$ cat src/rtl/mem_bist_pkg.sv
// mem_bist_pkg: shared types and constants for the memory BIST block.
//   state_t     - March test state machine encoding
//   dir_t       - address stepping direction of a phase
//   pat_sel_t   - which background a cycle writes or expects (P or ~P)
//   DEFAULT_PATTERN - default background pattern P
// Helper functions map a state to its direction, pattern and access kind,
// so the FSM and the datapath share one table of March phase properties.
package mem_bist_pkg;

  typedef enum logic [2:0] {
    S_IDLE    = 3'd0,
    S_W0      = 3'd1,
    S_R0W1_RD = 3'd2,
    S_R0W1_WR = 3'd3,
    S_R1W0_RD = 3'd4,
    S_R1W0_WR = 3'd5,
    S_R0_RD   = 3'd6,
    S_DONE    = 3'd7
  } state_t;

  typedef enum logic {
    DIR_UP = 1'b0,
    DIR_DN = 1'b1
  } dir_t;

  typedef enum logic {
    PAT_TRUE = 1'b0,  // background P
    PAT_INV  = 1'b1   // complement ~P
  } pat_sel_t;

  localparam logic [7:0] DEFAULT_PATTERN = 8'h55;
  localparam int         ERR_W           = 8;
  localparam logic [ERR_W-1:0] ERR_MAX   = '1;

  // Only the R1W0 element walks downwards.
  function automatic dir_t state_dir(input state_t s);
    return ((s == S_R1W0_RD) || (s == S_R1W0_WR)) ? DIR_DN : DIR_UP;
  endfunction

  // R0W1 writes ~P and R1W0 expects ~P; every other access uses P.
  function automatic pat_sel_t state_pat(input state_t s);
    return ((s == S_R0W1_WR) || (s == S_R1W0_RD)) ? PAT_INV : PAT_TRUE;
  endfunction

  function automatic logic is_write(input state_t s);
    return (s == S_W0) || (s == S_R0W1_WR) || (s == S_R1W0_WR);
  endfunction

  function automatic logic is_read(input state_t s);
    return (s == S_R0W1_RD) || (s == S_R1W0_RD) || (s == S_R0_RD);
  endfunction

endpackage

$ cat src/rtl/mem_bist_if.sv
// mem_bist_if: the processor-side data memory port (rw_addr / r / w / w_en).
//   master - the initiator (mips core or mem_bist): drives address, write
//            data and write enable, receives combinational read data.
//   slave  - the memory: returns r for rw_addr in the same cycle and
//            writes w at the rising edge while w_en is high.
interface mem_bist_if #(
  parameter int ADDR_W = 8,
  parameter int DATA_W = 8
);
  logic [ADDR_W-1:0] rw_addr;
  logic [DATA_W-1:0] r;
  logic [DATA_W-1:0] w;
  logic              w_en;

  modport master (
    output rw_addr,
    output w,
    output w_en,
    input  r
  );

  modport slave (
    input  rw_addr,
    input  w,
    input  w_en,
    output r
  );
endinterface

$ cat src/rtl/mem_bist_addr_gen.sv
// mem_bist_addr_gen: loadable up/down address counter for the March walk.
//   clk, rst   - clock, asynchronous active-high reset
//   load       - load load_val (has priority over step)
//   load_val   - start address of the next phase
//   step       - advance one address in direction dir
//   dir        - DIR_UP increments, DIR_DN decrements
//   limit      - last address of the current phase
//   addr       - current address (registered)
//   at_end     - addr equals limit
// The end of a phase is found by equality, and a step requested at the
// limit is dropped, so 0xFF never rolls to 0x00 nor 0x00 to 0xFF.
module mem_bist_addr_gen
  import mem_bist_pkg::*;
#(
  parameter int ADDR_W = 8
) (
  input  logic              clk,
  input  logic              rst,
  input  logic              load,
  input  logic [ADDR_W-1:0] load_val,
  input  logic              step,
  input  dir_t              dir,
  input  logic [ADDR_W-1:0] limit,
  output logic [ADDR_W-1:0] addr,
  output logic              at_end
);

  logic [ADDR_W-1:0] addr_q, addr_d;

  assign at_end = (addr_q == limit);
  assign addr   = addr_q;

  // NOTE: every combinational output gets a default before any branch;
  // a path that leaves one unassigned would infer a latch.
  always_comb begin
    addr_d = addr_q;
    if (load) begin
      addr_d = load_val;
    end else if (step && !at_end) begin
      addr_d = (dir == DIR_UP) ? addr_q + ADDR_W'(1) : addr_q - ADDR_W'(1);
    end
  end

  // NOTE: state registers use non-blocking assignments only, so every flop
  // samples the pre-edge value of its inputs regardless of block order.
  always_ff @(posedge clk or posedge rst) begin
    if (rst) begin
      addr_q <= '0;
    end else begin
      addr_q <= addr_d;
    end
  end

endmodule

$ cat src/rtl/mem_bist.sv
// mem_bist: March test initiator for the 8-bit external data memory port.
// Sequence: W0(up, write P), R0W1(up, read P / write ~P),
//           R1W0(down, read ~P / write P), R0(up, read P).
//   clk, rst        - clock, asynchronous active-high reset
//   start           - begin a test; sampled only in IDLE
//   base_addr       - first address of the window, sampled with start
//   last_addr       - last address of the window (inclusive), sampled with start
//   mem             - memory port (rw_addr, r, w, w_en), master side
//   busy            - test in progress
//   done            - one-cycle pulse when the test completes
//   pass            - no mismatch seen; valid from done until next start
//   err_count       - read mismatches, saturating at 255
//   first_err_addr  - address of the first mismatch, 0 if none
// All outputs are registers. The memory port registers are loaded from the
// next state, so an access appears in the cycle the FSM is in that state.
module mem_bist
  import mem_bist_pkg::*;
#(
  parameter int                ADDR_W  = 8,
  parameter int                DATA_W  = 8,
  parameter logic [DATA_W-1:0] PATTERN = DATA_W'(DEFAULT_PATTERN)
) (
  input  logic              clk,
  input  logic              rst,
  input  logic              start,
  input  logic [ADDR_W-1:0] base_addr,
  input  logic [ADDR_W-1:0] last_addr,
  mem_bist_if.master        mem,
  output logic              busy,
  output logic              done,
  output logic              pass,
  output logic [ERR_W-1:0]  err_count,
  output logic [ADDR_W-1:0] first_err_addr
);

  function automatic logic [DATA_W-1:0] pat_value(input pat_sel_t sel);
    return (sel == PAT_INV) ? ~PATTERN : PATTERN;
  endfunction

  state_t            state_q, state_d;
  logic [ADDR_W-1:0] base_q, base_d;
  logic [ADDR_W-1:0] last_q, last_d;
  logic [DATA_W-1:0] w_q, w_d;
  logic              w_en_q, w_en_d;
  logic              busy_q, busy_d;
  logic              done_q, done_d;
  logic              pass_q, pass_d;
  logic [ERR_W-1:0]  err_count_q, err_count_d;
  logic [ADDR_W-1:0] first_err_q, first_err_d;

  logic              start_acc;
  logic              ag_load;
  logic [ADDR_W-1:0] ag_load_val;
  logic              ag_step;
  dir_t              ag_dir;
  logic [ADDR_W-1:0] ag_limit;
  logic [ADDR_W-1:0] addr;
  logic              at_end;
  logic [DATA_W-1:0] exp_data;
  logic              mismatch;

  // Descending phases stop at the base, ascending ones at the last address.
  assign ag_dir   = state_dir(state_q);
  assign ag_limit = (ag_dir == DIR_DN) ? base_q : last_q;

  mem_bist_addr_gen #(
    .ADDR_W (ADDR_W)
  ) u_addr_gen (
    .clk      (clk),
    .rst      (rst),
    .load     (ag_load),
    .load_val (ag_load_val),
    .step     (ag_step),
    .dir      (ag_dir),
    .limit    (ag_limit),
    .addr     (addr),
    .at_end   (at_end)
  );

  // Next-state logic and address counter control.
  always_comb begin
    state_d     = state_q;
    base_d      = base_q;
    last_d      = last_q;
    start_acc   = 1'b0;
    ag_load     = 1'b0;
    ag_load_val = base_q;
    ag_step     = 1'b0;

    unique case (state_q)
      S_IDLE: begin
        if (start) begin
          start_acc = 1'b1;
          base_d    = base_addr;
          last_d    = last_addr;
          if (base_addr > last_addr) begin
            // Empty window: report a clean pass without touching memory.
            state_d = S_DONE;
          end else begin
            state_d     = S_W0;
            ag_load     = 1'b1;
            ag_load_val = base_addr;
          end
        end
      end
      S_W0: begin
        if (at_end) begin
          state_d     = S_R0W1_RD;
          ag_load     = 1'b1;
          ag_load_val = base_q;
        end else begin
          ag_step = 1'b1;
        end
      end
      S_R0W1_RD: state_d = S_R0W1_WR;
      S_R0W1_WR: begin
        if (at_end) begin
          state_d     = S_R1W0_RD;
          ag_load     = 1'b1;
          ag_load_val = last_q;
        end else begin
          state_d = S_R0W1_RD;
          ag_step = 1'b1;
        end
      end
      S_R1W0_RD: state_d = S_R1W0_WR;
      S_R1W0_WR: begin
        if (at_end) begin
          state_d     = S_R0_RD;
          ag_load     = 1'b1;
          ag_load_val = base_q;
        end else begin
          state_d = S_R1W0_RD;
          ag_step = 1'b1;
        end
      end
      S_R0_RD: begin
        if (at_end) begin
          state_d = S_DONE;
        end else begin
          ag_step = 1'b1;
        end
      end
      // start is deliberately not looked at here; it is seen again in IDLE.
      S_DONE:  state_d = S_IDLE;
      default: state_d = S_IDLE;
    endcase
  end

  // Comparator, result registers and memory port outputs.
  assign exp_data = pat_value(state_pat(state_q));
  assign mismatch = is_read(state_q) && (mem.r != exp_data);

  always_comb begin
    err_count_d = err_count_q;
    first_err_d = first_err_q;
    pass_d      = pass_q;

    if (start_acc) begin
      err_count_d = '0;
      first_err_d = '0;
      pass_d      = 1'b0;
    end else if (mismatch) begin
      if (err_count_q != ERR_MAX) begin
        err_count_d = err_count_q + ERR_W'(1);
      end
      // A zero count means this is the first mismatch since start.
      if (err_count_q == '0) begin
        first_err_d = addr;
      end
    end

    // Uses err_count_d so the final R0 read is included in the verdict.
    if (state_d == S_DONE) begin
      pass_d = (err_count_d == '0);
    end

    w_en_d = is_write(state_d);
    w_d    = is_write(state_d) ? pat_value(state_pat(state_d)) : w_q;
    done_d = (state_d == S_DONE);
    busy_d = (state_d != S_IDLE) && (state_d != S_DONE);
  end

  // NOTE: the asynchronous reset clears w_en at once, so a reset mid-run
  // can never leave a write pending on the memory.
  always_ff @(posedge clk or posedge rst) begin
    if (rst) begin
      state_q     <= S_IDLE;
      base_q      <= '0;
      last_q      <= '0;
      w_q         <= '0;
      w_en_q      <= 1'b0;
      busy_q      <= 1'b0;
      done_q      <= 1'b0;
      pass_q      <= 1'b0;
      err_count_q <= '0;
      first_err_q <= '0;
    end else begin
      state_q     <= state_d;
      base_q      <= base_d;
      last_q      <= last_d;
      w_q         <= w_d;
      w_en_q      <= w_en_d;
      busy_q      <= busy_d;
      done_q      <= done_d;
      pass_q      <= pass_d;
      err_count_q <= err_count_d;
      first_err_q <= first_err_d;
    end
  end

  assign mem.rw_addr    = addr;
  assign mem.w          = w_q;
  assign mem.w_en       = w_en_q;
  assign busy           = busy_q;
  assign done           = done_q;
  assign pass           = pass_q;
  assign err_count      = err_count_q;
  assign first_err_addr = first_err_q;

endmodule

$ cat src/flat_wrapper.sv
// flat-port wrapper written by rule: the top's interface ports become plain ports
module mem_bist_flat import mem_bist_pkg::*;
#(
  parameter int                ADDR_W  = 8,
  parameter int                DATA_W  = 8,
  parameter logic [DATA_W-1:0] PATTERN = DATA_W'(DEFAULT_PATTERN)
)
  (clk, rst, start, base_addr, last_addr, busy, done, pass, err_count, first_err_addr, mem_rw_addr, mem_w, mem_w_en, mem_r);
  mem_bist_if #(.ADDR_W(ADDR_W), .DATA_W(DATA_W)) mem_i ();
  input  logic clk;
  input  logic rst;
  input  logic start;
  input  logic [ADDR_W-1:0] base_addr;
  input  logic [ADDR_W-1:0] last_addr;
  output logic busy;
  output logic done;
  output logic pass;
  output logic [ERR_W-1:0] err_count;
  output logic [ADDR_W-1:0] first_err_addr;
  output wire logic [$bits(mem_i.rw_addr)-1:0] mem_rw_addr;
  output wire logic [$bits(mem_i.w)-1:0] mem_w;
  output wire logic [$bits(mem_i.w_en)-1:0] mem_w_en;
  input wire logic [$bits(mem_i.r)-1:0] mem_r;
  assign mem_rw_addr = mem_i.rw_addr;
  assign mem_w = mem_i.w;
  assign mem_w_en = mem_i.w_en;
  assign mem_i.r = mem_r;
  mem_bist #(.ADDR_W(ADDR_W), .DATA_W(DATA_W), .PATTERN(PATTERN)) u_core (.clk(clk), .rst(rst), .start(start), .base_addr(base_addr), .last_addr(last_addr), .mem(mem_i), .busy(busy), .done(done), .pass(pass), .err_count(err_count), .first_err_addr(first_err_addr));
endmodule
$ cat config.mk
export PLATFORM = asap7
export DESIGN_NAME = mem_bist_flat
export DESIGN_NICKNAME = d
export VERILOG_FILES = /design/src/rtl/mem_bist_pkg.sv /design/src/rtl/mem_bist_if.sv /design/src/rtl/mem_bist_addr_gen.sv /design/src/rtl/mem_bist.sv /design/src/flat_wrapper.sv
export SDC_FILE = /design/constraint.sdc
export NUM_CORES = 1
export LEC_CHECK = 0
export BUFFER_PORTS_ARGS = -buffer_cell BUFx2_ASAP7_75t_R
export CAP_MARGIN = 20
export CORE_MARGIN = 1
export CORE_UTILIZATION = 30
export CORNER = BC
export DETAILED_ROUTE_END_ITERATION = 8
export PLACE_DENSITY = 0.5
export SETUP_SLACK_MARGIN = 50.0
export SYNTH_ARGS = -nofsm -noshare
export SYNTH_HDL_FRONTEND = slang
export SYNTH_SLANG_ARGS = --single-unit
$ cat constraint.sdc
# times in ps, capacitances in fF
create_clock -name clk -period 790 [get_ports clk]
set_clock_uncertainty 10 [all_clocks]
set_input_delay 237 -clock clk [delete_from_list [all_inputs] [get_ports clk]]
set_output_delay 237 -clock clk [all_outputs]
set_load 0.5 [all_outputs]
* Word-level counts from Yosys, hierarchy flattened
Cells that the tools add are included.
** Storage, ports and cells
- Latch bits :: 0
- Register bits :: 55
- Memories kept :: 0
- Output and inout port bits :: 36
- Word-level logic and storage cells :: 90
- Input bits :: 27
- ROM bits :: 0
- Bits in writable memories :: 0
** Cells by class
- Equality and inequality tests :: 16
- Add/subtract/negate cells :: 3
- Order comparisons :: 1
- Reduce and logical (&&, ||, !) cells :: 23
- Divide/modulo/power cells :: 0
- Shift-type cells :: 0
- Bitwise gates (word level) :: 0
- $mul :: 0
- Multiplexer cells :: 36
** Operators by type and width (count)
- two-way mux 8 bit :: 15
- one-hot mux 3 bit (8 select lines) :: 1
- equality test 3 bit (second input constant) :: 7
- adder 8 x 1 -> 8 bit (second input constant) :: 2
- logical NOT 8 bit :: 2
- one-hot mux 8 bit (2 select lines) :: 1
- two-way mux 3 bit :: 5
- two-way mux 1 bit :: 12
- equality test 3 x 2 -> 1 bit (second input constant) :: 3
- equality test 8 bit :: 1
- greater-than comparator 8 bit :: 1
- inequality test 8 bit :: 1
- inequality test 8 bit (second input constant) :: 1
- nonzero test 2 bit :: 4
- subtractor 8 x 1 -> 8 bit (second input constant) :: 1
- logical OR 1 bit :: 7
- equality test 3 x 1 -> 1 bit (second input constant) :: 2
- AND reduction 2 bit :: 2
- OR reduction 4 bit :: 1
- logical AND 1 bit :: 3
- logical NOT 3 bit :: 1
- inequality test 3 bit (second input constant) :: 1
- nonzero test 3 bit :: 1
- OR reduction 3 bit :: 1
- 3 further kinds :: 3

* Depth between registers and ports, before layout
Gate-level depths: netlist of the first run.
- Depth after elaboration :: 11
- Depth in mapped cells :: 13
- Depth with buffers taken out :: 13

* Cells and area by module
A second synthesis of the first run with hierarchy kept.
** Second synthesis, totals
- Cell total of the unflattened synthesis :: 407
- Area total of the unflattened synthesis :: 52.094 µm²
** By module, submodules not included
- mem_bist :: times used 1, area an instance 40.051 µm², seq. area each 15.542 µm², cells an instance 318
- mem_bist_addr_gen :: times used 1, area an instance 12.043 µm², seq. area each 3.033 µm², cells an instance 89

* Worst setup path before layout of the first run
Ideal clock, no wire load.
- Kind :: input-to-reg
- Start :: input last_addr[7]
- End :: register u_core.u_addr_gen.addr_q[4], in the netlist u_core.u_addr_gen.addr[4]
- Slack :: 330.7 ps
- Buffers on the path :: 1
- Stages on the path :: 9
- Required time :: 774.1 ps
- Arrival time :: 443.4 ps
- Setup time :: 5.9 ps
- Cell sequence :: XNOR2x1 -> OA211x2 -> OA211x2 -> AOI21x1 -> OA21x2 -> AOI211x1 -> BUFx6f -> OR4x1 -> OA211x2
** On the way
- Cells in the longest elaborated chain, start to end :: 5
- Elaborated cells between the ends (all ways) :: 9
- Those cells by class :: order compare (1); mux (7); reduce/logical (1)
** Ends and longest elaborated chain
- from (decl) :: RTL line flat_wrapper.sv:14 : input logic [ADDR_W-1:0] last_addr;
- greater-than comparator 8 bit (*) :: RTL line mem_bist.sv:96 : if (base_addr > last_addr) begin
- two-way mux 8 bit or two-way mux 1 bit (tied branches) :: RTL line mem_bist.sv:96
- two-way mux 8 bit or two-way mux 1 bit (tied branches) :: RTL line mem_bist.sv:92 : if (start) begin
- one-hot mux 8 bit (2 select lines) or one-hot mux 1 bit (2 select lines) (tied branches) :: RTL line mem_bist.sv:90 : unique case (state_q)
- two-way mux 8 bit or nonzero test 2 bit (tied branches)
- to (signal assigned) :: RTL line mem_bist_addr_gen.sv:50 : addr_q <= addr_d;
- to (decl) :: RTL line mem_bist_addr_gen.sv:28 : logic [ADDR_W-1:0] addr_q, addr_d;
Every way passes the cells marked *; elsewhere a longest branch is shown, timed or not.
A chain may end at the register's enable or synchronous reset.

* Final worst setup path of the first run
- Start :: input base_addr[7]
- End :: register u_core.u_addr_gen.addr_q[2], in the netlist u_core.u_addr_gen.addr[2]
** On the way
- Cells in the longest elaborated chain, start to end :: 5
- Elaborated cells between the ends (all ways) :: 9
- Those cells by class :: order compare (1); mux (7); reduce/logical (1)
** Ends and longest elaborated chain
- from (decl) :: RTL line flat_wrapper.sv:13 : input logic [ADDR_W-1:0] base_addr;
- greater-than comparator 8 bit (*) :: RTL line mem_bist.sv:96
- two-way mux 8 bit or two-way mux 1 bit (tied branches) :: RTL line mem_bist.sv:96
- two-way mux 8 bit or two-way mux 1 bit (tied branches) :: RTL line mem_bist.sv:92
- one-hot mux 8 bit (2 select lines) or one-hot mux 1 bit (2 select lines) (tied branches) :: RTL line mem_bist.sv:90
- two-way mux 8 bit or nonzero test 2 bit (tied branches)
Marked as above.

==> results of run 1 <==
## synthesized netlist by cell type, types with 2 or more instances
| cell | instances | area (um2) |
|---|---|---|
| AND2x2 | 15 | 1.31 |
| AND3x1 | 8 | 0.700 |
| AND4x1 | 18 | 1.84 |
| AND5x1 | 3 | 0.350 |
| AO211x2 | 9 | 2.10 |
| AO21x1 | 29 | 2.54 |
| AO221x1 | 4 | 0.583 |
| AO22x1 | 3 | 0.394 |
| AOI211x1 | 4 | 0.700 |
| AOI21x1 | 5 | 0.583 |
| AOI221x1 | 6 | 1.22 |
| AOI22x1 | 3 | 0.437 |
| BUFx2 | 15 | 1.09 |
| BUFx3 | 6 | 0.525 |
| BUFx4f | 3 | 0.350 |
| BUFx6f | 4 | 0.583 |
| DFFASRHQNx1 | 49 | 18.6 |
| FAx1 | 3 | 0.612 |
| INVx1 | 70 | 3.06 |
| INVx2 | 3 | 0.175 |
| NAND2x1 | 19 | 1.66 |
| NOR2x1 | 9 | 0.787 |
| NOR3x1 | 3 | 0.481 |
| OA211x2 | 14 | 1.63 |
| OA21x2 | 27 | 2.76 |
| OA222x2 | 2 | 0.350 |
| OAI21x1 | 13 | 1.52 |
| OAI22x1 | 2 | 0.292 |
| OR2x2 | 2 | 0.175 |
| OR3x1 | 24 | 2.10 |
| OR4x1 | 12 | 1.22 |
| XNOR2x1 | 2 | 0.350 |
| XNOR2x2 | 14 | 2.25 |
## per-stage QoR
| step | setup slack [ps] | total power [W] | cells | hold WS (ps) | utilization (%) |
|---|---|---|---|---|---|
| global route | 297 | 0.000136 | 605 | 30.4 | 35.2 |
| floorplan | 331 | 0.0000775 | 465 | 27.0 | - |
| finish | 307 | 0.000131 | 605 | 28.5 | 35.2 |
| global placement | 266 | 0.0000834 | 597 | 28.9 | 34.8 |
| CTS | 309 | 0.000133 | 605 | 29.1 | 35.2 |
| detailed placement | 261 | 0.0000835 | 597 | 29.0 | 34.8 |
## final timing paths
path	startpoint	end	slack, ps	depth (start not counted)
setup / recovery	base_addr[7]	u_core.u_addr_gen.addr[2]	307	9
hold / removal	u_core.mem.w[6]	u_core.mem.w[6]	29	1
setup reg to reg	u_core.state_q[1]	u_core.u_addr_gen.addr[5]	359	6
hold reg to reg	u_core.mem.w[6]	u_core.mem.w[6]	29	1
max in group asynchronous	rst	u_core.last_q[7]	527	3
min in group asynchronous	rst	u_core.first_err_addr[1]	215	3
## per-layer routing
metal | vias to the layer above | global-route usage, % | part of all wire [%]
M1 | 1572 | - | -
M2 | 2336 | 16.0 | 43
M3 | 206 | 13.2 | 47
M4 | 46 | 1.91 | 7.0
M5 | 0 | 1.98 | 3.3
M6 | 0 | 0 | 0
M7 | - | 0 | 0
## layout make-up
cell class	count	share of cell area, %
clock buffer	8	1.16
tap	98	4.55
tie	49	3.41
multi-input combinational	264	48.7
inverter	74	5.29
timing repair buffer	63	7.34
sequential	49	29.6
## critical path, delay by kind of cell
family                    cells  cell delay [ps]
AOI/OAI and AO/OA             5              157
buffers and inverters         1               18
xor gates and xnor gates      1               17
and+or+nand+nor               2               69
## cells by family after synthesis
kind of cell	after synthesis
DFF	49
buffers and inverters	103
adders and majority gates	3
AOI/OAI and AO/OA	126
and+or+nand+nor	119
xor gates and xnor gates	16
other	1
## power breakdown
part           internal, W  switching [W]
clock            0.0000201      0.0000299
combinational   0.00000661      0.0000113
sequential       0.0000634   0.0000000288
## state kept, by name, indices dropped and copies added (netlist names), 2 cells and up
signal,count
u_core.state_q,3
u_core.first_err_addr,8
u_core.last_q,8
u_core.base_q,8
u_core.u_addr_gen.addr,8
u_core.mem.w,2
u_core.err_count,8
==> run_results.csv, run 1 <==
group,metric,value,unit
floorplan,start_util,30.9,%
placement,placed_area,62.1,um2
clock_tree,path_clk_slew,19,ps
detailed_routing,antenna_left,0,
worst_setup_path,path_class,"input pin to flip-flop",
placement,gp_congestion,0.576,
clock_tree,postCtsHoldBufs,0,
clock_tree,clockBufferDepth,2,
clock_tree,cts_resized,0,
power,power_density,2090,nW/um2
final_layout,fill_cells,939,
global_route,grt_overflow,0,
global_route,grt_max_degree,50,
power,ir_worst_vdd,717,uV
synth,netlist_instances,417,
synth,synthXorXnorAreaFrac,4.71,%
global_route,grt_usage,6.77,%
detailed_routing,m4_length,94,um
worst_setup_path,worstPathRequired,809,ps
synth,ys_seq_elements,49,
run_status,run_status,"finished, final reports clean",
floorplan,core,179,um2
floorplan,fp.dieArea,242,um2
worst_setup_path,timing.critical_path.slowest_stage_cell,"AOI211x1",
floorplan,die_w,15.6,um
detailed_routing,wl_m3,628,um
placement,portBuffers,62,
detailed_routing,num_vias,4160,
global_route,grt_pass1_wl,2080,um
worst_setup_path,slowest_delay,53,ps
clock_tree,numClockSinks,49,
worst_setup_path,critPathCaptureType,"flip-flop",
synth,syn_avg_cell_area,0.132,um2
synth,ys_types,47,
timing,slew_headroom,40.0,%
floorplan,std_cell_rows,49,
detailed_routing,firstDrtPassIters,4,
floorplan,die_h,15.6,um
timing,tightest_slew,192,ps
synth,syn-cell-area,55.2,um2
clock_tree,cts_setup_buffers,0,
worst_setup_path,cp_common_cell,"OA211x2",
synth,synth_fa_ha_area_share,1.11,%
worst_setup_path,arrival,502,ps
clock_tree,cts.htree.levels,2,
synth,synth_compound_area_share,28.9,%
final_layout,area_growth_syn_to_layout,13.9,%
detailed_routing,wl,1340,um
synth,synth_top_flop_cell,"DFFASRHQNx1",
timing,fin_tns_setup,0,ps
clock_tree,cts_tree,"done",
detailed_routing,wire_per_inst,2.21,um
global_route,grt_pass1_vias,3908,
detailed_routing,routed_via_density,6.88,
detailed_routing,initialDrtViolationCount,63,
timing,period_share,61.2,%
final_layout,diodes,0,
worst_setup_path,critPathMaxFanout,11,
worst_setup_path,cp-start-kind,"input pin",
final_layout,fin_area,62.8,um2
min_path,hold_class,"flip-flop to flip-flop",
detailed_routing,route.detailed.drc,0,
clock_tree,cts_buffers,5,
timing,min_period,483,ps
worst_setup_path,crit_chain,"BUFx2 -> XNOR2x1 -> OA211x2 -> OA211x2 -> AND5x1 -> OA21x2 -> AOI211x1 -> NOR2x2 -> AOI221x1",
clock_tree,cts-root-buf,"BUFx4",
timing,rsz0062_at_grt,"no",
final_layout,layout_common_cells,"70 x INVx1, 65 x BUFx2, 49 x DFFASRHQNx1, 49 x TIEHIx1, 29 x AO21x1",
timing,fmax,2070,MHz
flow_run,maxCapViolCount,0,
synth,synthSimpleGateAreaFrac,20.6,%
floorplan,ios,63,
timing,drv_slew,0,
synth,synth_comb_area_leader,"compound AO/OA/AOI/OAI gates",
timing,finalSetupViolCount,0,
final_layout,nNetsFinal,536,
detailed_routing,wl_m2,573,um
clock_tree,clk_latency,45,ps
synth,yosysSeqAreaShare,33.7,%
timing,hold_viol,0,
final_layout,final_common_cell,"INVx1",
placement,dp_hpwl,1020,um
final_layout,multi_input_area,30.6,um2
final_layout,regArea,18.6,um2
synth,ys_warn_count,1,
power,leakage,38.2,nW
synth,async_flop_share,100,%
final_layout,final_layout_size_suffix_gt1_share,32.7,%
No activity file was read; power rests on OpenSTA's default activity.
==> run 2, diff against run 1 <==
Clock period 790 ps to 460 ps, I/O delays scaled along.
==> run_results.csv, run 2 (synthesis gave the netlist of run 1 again) <==
group,metric,value,unit
floorplan,fp.dieArea,242,um2
clock_tree,clockBufferDepth,2,
final_layout,nNetsFinal,541,
timing,fmax,2720,MHz
placement,gp_congestion,0.572,
worst_setup_path,worstPathRequired,490,ps
final_layout,final_layout_size_suffix_gt1_share,33.3,%
floorplan,start_util,30.9,%
final_layout,post-route-util,35.4,%
detailed_routing,num_vias,4218,
timing,slew_headroom,61.2,%
power,ir_worst_vdd,989,uV
detailed_routing,wl,1320,um
worst_setup_path,critPathMaxFanout,11,
timing,hold_viol,0,
detailed_routing,route.detailed.drc,0,
power,clockPowerShare,38.8,%
final_layout,diodes,0,
worst_setup_path,path_class,"input pin to flip-flop",
clock_tree,cts_setup_buffers,0,
final_layout,multi_input_area,30.6,um2
floorplan,ios,63,
power,p_int,0.000159,W
worst_setup_path,arrival,397,ps
power,p_switching,0.0000692,W
worst_setup_path,critPathCaptureType,"flip-flop",
timing,rsz0062_at_grt,"no",
power,seq_power_share,47.7,%
clock_tree,cts_tree,"done",
min_path,hold_class,"flip-flop to flip-flop",
clock_tree,cts.htree.levels,2,
floorplan,std_cell_rows,49,
clock_tree,cts_buffers,5,
clock_tree,cts-root-buf,"BUFx4",
clock_tree,path_clk_slew,19,ps
detailed_routing,initialDrtViolationCount,113,
final_layout,layout_common_cells,"70 x INVx1, 63 x BUFx2, 49 x DFFASRHQNx1, 49 x TIEHIx1, 29 x AO21x1",
detailed_routing,firstDrtPassIters,4,
power,pwr-share-comb,13.5,%
placement,dp_hpwl,1030,um
timing,min_period,367,ps
worst_setup_path,cp-start-kind,"input pin",
floorplan,die_w,15.6,um
clock_tree,cts_resized,0,
global_route,grt_max_degree,50,
global_route,grt_pass1_wl,2060,um
power,finalPower,0.000228,W
final_layout,final_common_cell,"INVx1",
final_layout,fill_cells,912,
flow_run,maxCapViolCount,0,
timing,fin_tns_setup,0,ps
floorplan,core,179,um2
detailed_routing,routed_via_density,6.93,
detailed_routing,antenna_left,0,
placement,portBuffers,62,
run_status,run_status,"finished, final reports clean",
timing,period_share,79.8,%
timing,drv_slew,0,
power,switching_share,30.3,%
final_layout,regArea,18.6,um2
global_route,grt_overflow,0,
detailed_routing,wire_per_inst,2.16,um
final_layout,area_growth_syn_to_layout,14.7,%
timing,tightest_slew,124,ps
global_route,grt_usage,6.67,%
clock_tree,postCtsHoldBufs,0,
clock_tree,numClockSinks,49,
timing,finalSetupViolCount,0,
clock_tree,clk_latency,45,ps
power,power_density,3610,nW/um2
floorplan,die_h,15.6,um
global_route,grt_pass1_vias,3832,
power,leakage,39.0,nW
-- run 2: final timing paths --
kind                            depth (start not counted)                        end  slack (ps)               from
worst max-delay path                                    9  u_core.u_addr_gen.addr[4]          93       base_addr[7]
worst min-delay path                                    1            u_core.mem.w[6]          29    u_core.mem.w[6]
worst max register to register                         13  u_core.u_addr_gen.addr[4]         105  u_core.state_q[2]
worst min register to register                          1            u_core.mem.w[6]          29    u_core.mem.w[6]
max in group asynchronous                               3           u_core.last_q[1]         296                rst
min in group asynchronous                               3            u_core.mem.w[5]         117                rst
-- run 2: cell type report --
| class | count | share of cell area (%) |
|---|---|---|
| multi-input cells | 264 | 48.3 |
| flip-flops and latches | 49 | 29.4 |
| repair buffers | 68 | 7.97 |
| inverters | 74 | 5.25 |
| well taps | 98 | 4.52 |
| tie cells | 49 | 3.39 |
| clock buffers | 7 | 1.20 |
-- run 2: routing by layer --
| layer | global-route usage (%) | up-vias | share of wire [%] | routed length (um) |
|---|---|---|---|---|
| M7 | 0 | - | 0 | 0 |
| M2 | 16.0 | 2357 | 43 | 565 |
| M1 | - | 1583 | - | - |
| M4 | 1.84 | 44 | 7.0 | 92 |
| M5 | 1.86 | 0 | 3.0 | 40 |
| M6 | 0 | 0 | 0 | 0 |
| M3 | 12.9 | 234 | 47 | 617 |
-- run 2: worst max-delay path, stage by stage --
cell	delay [ps]
BUFx2	17
XNOR2x1	16
OA211x2	28
OA211x2	30
AOI21x1	29
OA21x2	31
AOI211x1	36
OR4x1	41
OA211x2	26
-- run 2: metrics by stage --
stage               std cells  worst slack [ps]  instance area, um2  hold slack [ps]
global placement          602              52.4                62.5             28.7
floorplan                 465              99.7                57.3             27.0
global route              609              87.4                63.3             30.8
CTS                       609              95.0                63.3             29.6
detailed placement        602              46.5                62.5             29.5
finish                    609              93.0                63.3             28.9
-- run 2: power by group through the flow --
| stage | Sequential, W | Clock [W] | Combinational, W |
|---|---|---|---|
| 2_1_floorplan | 0.000113 | 0 | 0.0000204 |
| 3_3_place_gp | 0.000112 | 0 | 0.0000309 |
| 3_5_place_dp | 0.000112 | 0 | 0.0000310 |
| 4_1_cts | 0.000109 | 0.0000919 | 0.0000310 |
| 5_1_grt | 0.000109 | 0.0000970 | 0.0000327 |
| 6_report | 0.000109 | 0.0000886 | 0.0000307 |
==> run 3, diff against run 2 <==
Settings changed: PLACE_DENSITY 0.5 to 0.52.
Clock period 460 ps to 310 ps, I/O delays scaled along.
==> run_results.csv, run 3 (synthesis gave the netlist of run 1 again) <==
group,metric,value,unit
clock_tree,postCtsHoldBufs,0,
timing,slew_headroom,62.9,%
worst_setup_path,critPathMaxFanout,9,
detailed_routing,initialDrtViolationCount,98,
power,power_density,5140,nW/um2
final_layout,final_cells,675,
final_layout,multi_input_area,31.2,um2
timing,min_period,277,ps
detailed_routing,route.detailed.drc,0,
timing,fmax,3610,MHz
timing,drv_slew,0,
timing,hold_viol,0,
timing,tightest_slew,119,ps
detailed_routing,wl,1380,um
clock_tree,cts_tree,"done",
global_route,use_m3,13.9,%
worst_setup_path,path_class,"flip-flop to flip-flop",
clock_tree,numClockSinks,49,
floorplan,fp.dieArea,242,um2
min_path,hold_class,"flip-flop to flip-flop",
worst_setup_path,worstPathRequired,341,ps
power,leakage,48.0,nW
detailed_routing,routed_via_density,6.56,
timing,rsz0062_at_grt,"yes",
global_route,grt_usage,6.89,%
timing,finalSetupViolCount,0,
global_route,grt_pass1_vias,4200,
global_route,grt_overflow,0,
floorplan,die_h,15.6,um
timing,worst_slack,32.9,ps
floorplan,core,179,um2
worst_setup_path,cp-start-kind,"flip-flop",
clock_tree,cts.htree.levels,2,
floorplan,start_util,30.9,%
placement,gp_congestion,0.575,
timing,period_share,89.4,%
global_route,m4_usage,2.15,%
placement,portBuffers,62,
placement,pre_cts_ws,-19.2,ps
run_status,run_status,"finished, final reports clean",
clock_tree,cts-root-buf,"BUFx4",
floorplan,die_w,15.6,um
final_layout,final_layout_size_suffix_gt1_share,42.5,%
global_route,grt.busiest_layer,"M2",
final_layout,final_common_cell,"INVx1",
global_route,grt_pass1_wl,2170,um
clock_tree,clockBufferDepth,2,
worst_setup_path,slowest_delay,56,ps
detailed_routing,num_vias,4430,
detailed_routing,wire_per_inst,2.04,um
detailed_routing,firstDrtPassIters,3,
worst_setup_path,timing.critical_path.slowest_stage_cell,"DFFASRHQNx1",
final_layout,regArea,18.6,um2
final_layout,nNetsFinal,607,
placement,dp_cells,650,
worst_setup_path,crit_chain,"BUFx6f -> INVx8 -> OA222x2 -> AO21x1 -> AND4x2 -> AND4x2 -> BUFx6f -> NOR2x2 -> AO221x1 -> OA211x2",
flow_run,maxCapViolCount,0,
power,finalPower,0.000364,W
global_route,grt_max_degree,50,
detailed_routing,antenna_left,0,
power,ir_worst_vdd,2000,uV
worst_setup_path,critPathCaptureType,"flip-flop",
global_route,grtUsagem2,15.9,%
worst_setup_path,arrival,308,ps
final_layout,diodes,0,
final_layout,fill_cells,921,
clock_tree,cts_buffers,5,
final_layout,area_growth_syn_to_layout,28.4,%
floorplan,ios,63,
clock_tree,clk_latency,45,ps
clock_tree,path_clk_slew,20,ps
final_layout,layout_common_cells,"70 x INVx1, 59 x BUFx2, 58 x BUFx3",
placement,dp_hpwl,1070,um
floorplan,std_cell_rows,49,
run 3: per-layer routing:
metal / share of wire, % / routed length (um)
M2: 41 / 566
M3: 48 / 658
M4: 8.1 / 112
M5: 2.7 / 37
M6: 0 / 0
M7: 0 / 0
run 3: critical path: cells and delay by family, from the launching register on:
family,cells,cell delay (ps)
AND/OR/NAND/NOR,3,76
buffers and inverters,3,46
flip-flops,1,56
AO/OA/AOI/OAI,4,83
run 3: repair_timing:
action | CTS | global route
setup buffers | 13 | 4
resized for setup | 32 | 6
pin swaps | 14 | 13
setup endpoints to repair | 12 | 11
cloned | 1 | 0
run 3: path summary, 6_finish.rpt:
path                                    from                        end  slack, ps  depth (start not counted)
min                          u_core.mem.w[6]            u_core.mem.w[6]         28                          1
min reg2reg                  u_core.mem.w[6]            u_core.mem.w[6]         28                          1
max reg2reg                u_core.state_q[1]  u_core.u_addr_gen.addr[4]         33                         10
max in group asynchronous                rst           u_core.base_q[4]        190                          3
max                        u_core.state_q[1]  u_core.u_addr_gen.addr[4]         33                         10
min in group asynchronous                rst        u_core.err_count[0]         69                          3
run 3: layout make-up:
cell class / instances / area share (%)
flip-flops and latches: 49 / 26.2
clock buffers: 6 / 1.05
multi-input cells: 264 / 44.0
well taps: 98 / 4.04
tie cells: 49 / 3.03
inverters: 74 / 4.78
clock inverters: 1 / 0.103
repair buffers: 134 / 16.7
run 3: power by group:
| part | switching [W] | internal (W) |
|---|---|---|
| Clock | 0.0000792 | 0.0000624 |
| Combinational | 0.0000319 | 0.0000291 |
| Sequential | 0.0000000721 | 0.000161 |
run 3: metrics by stage:
stage	hold slack (ps)	util (%)	instance area, um2	TNS (ps)
2_1_floorplan	27.0	-	57.3	-5.33
3_3_place_gp	28.0	37.4	66.8	-140
3_5_place_dp	28.6	37.4	66.8	-161
4_1_cts	28.7	39.3	70.2	0
5_1_grt	30.4	39.6	70.8	0
6_report	28.5	39.6	70.8	0
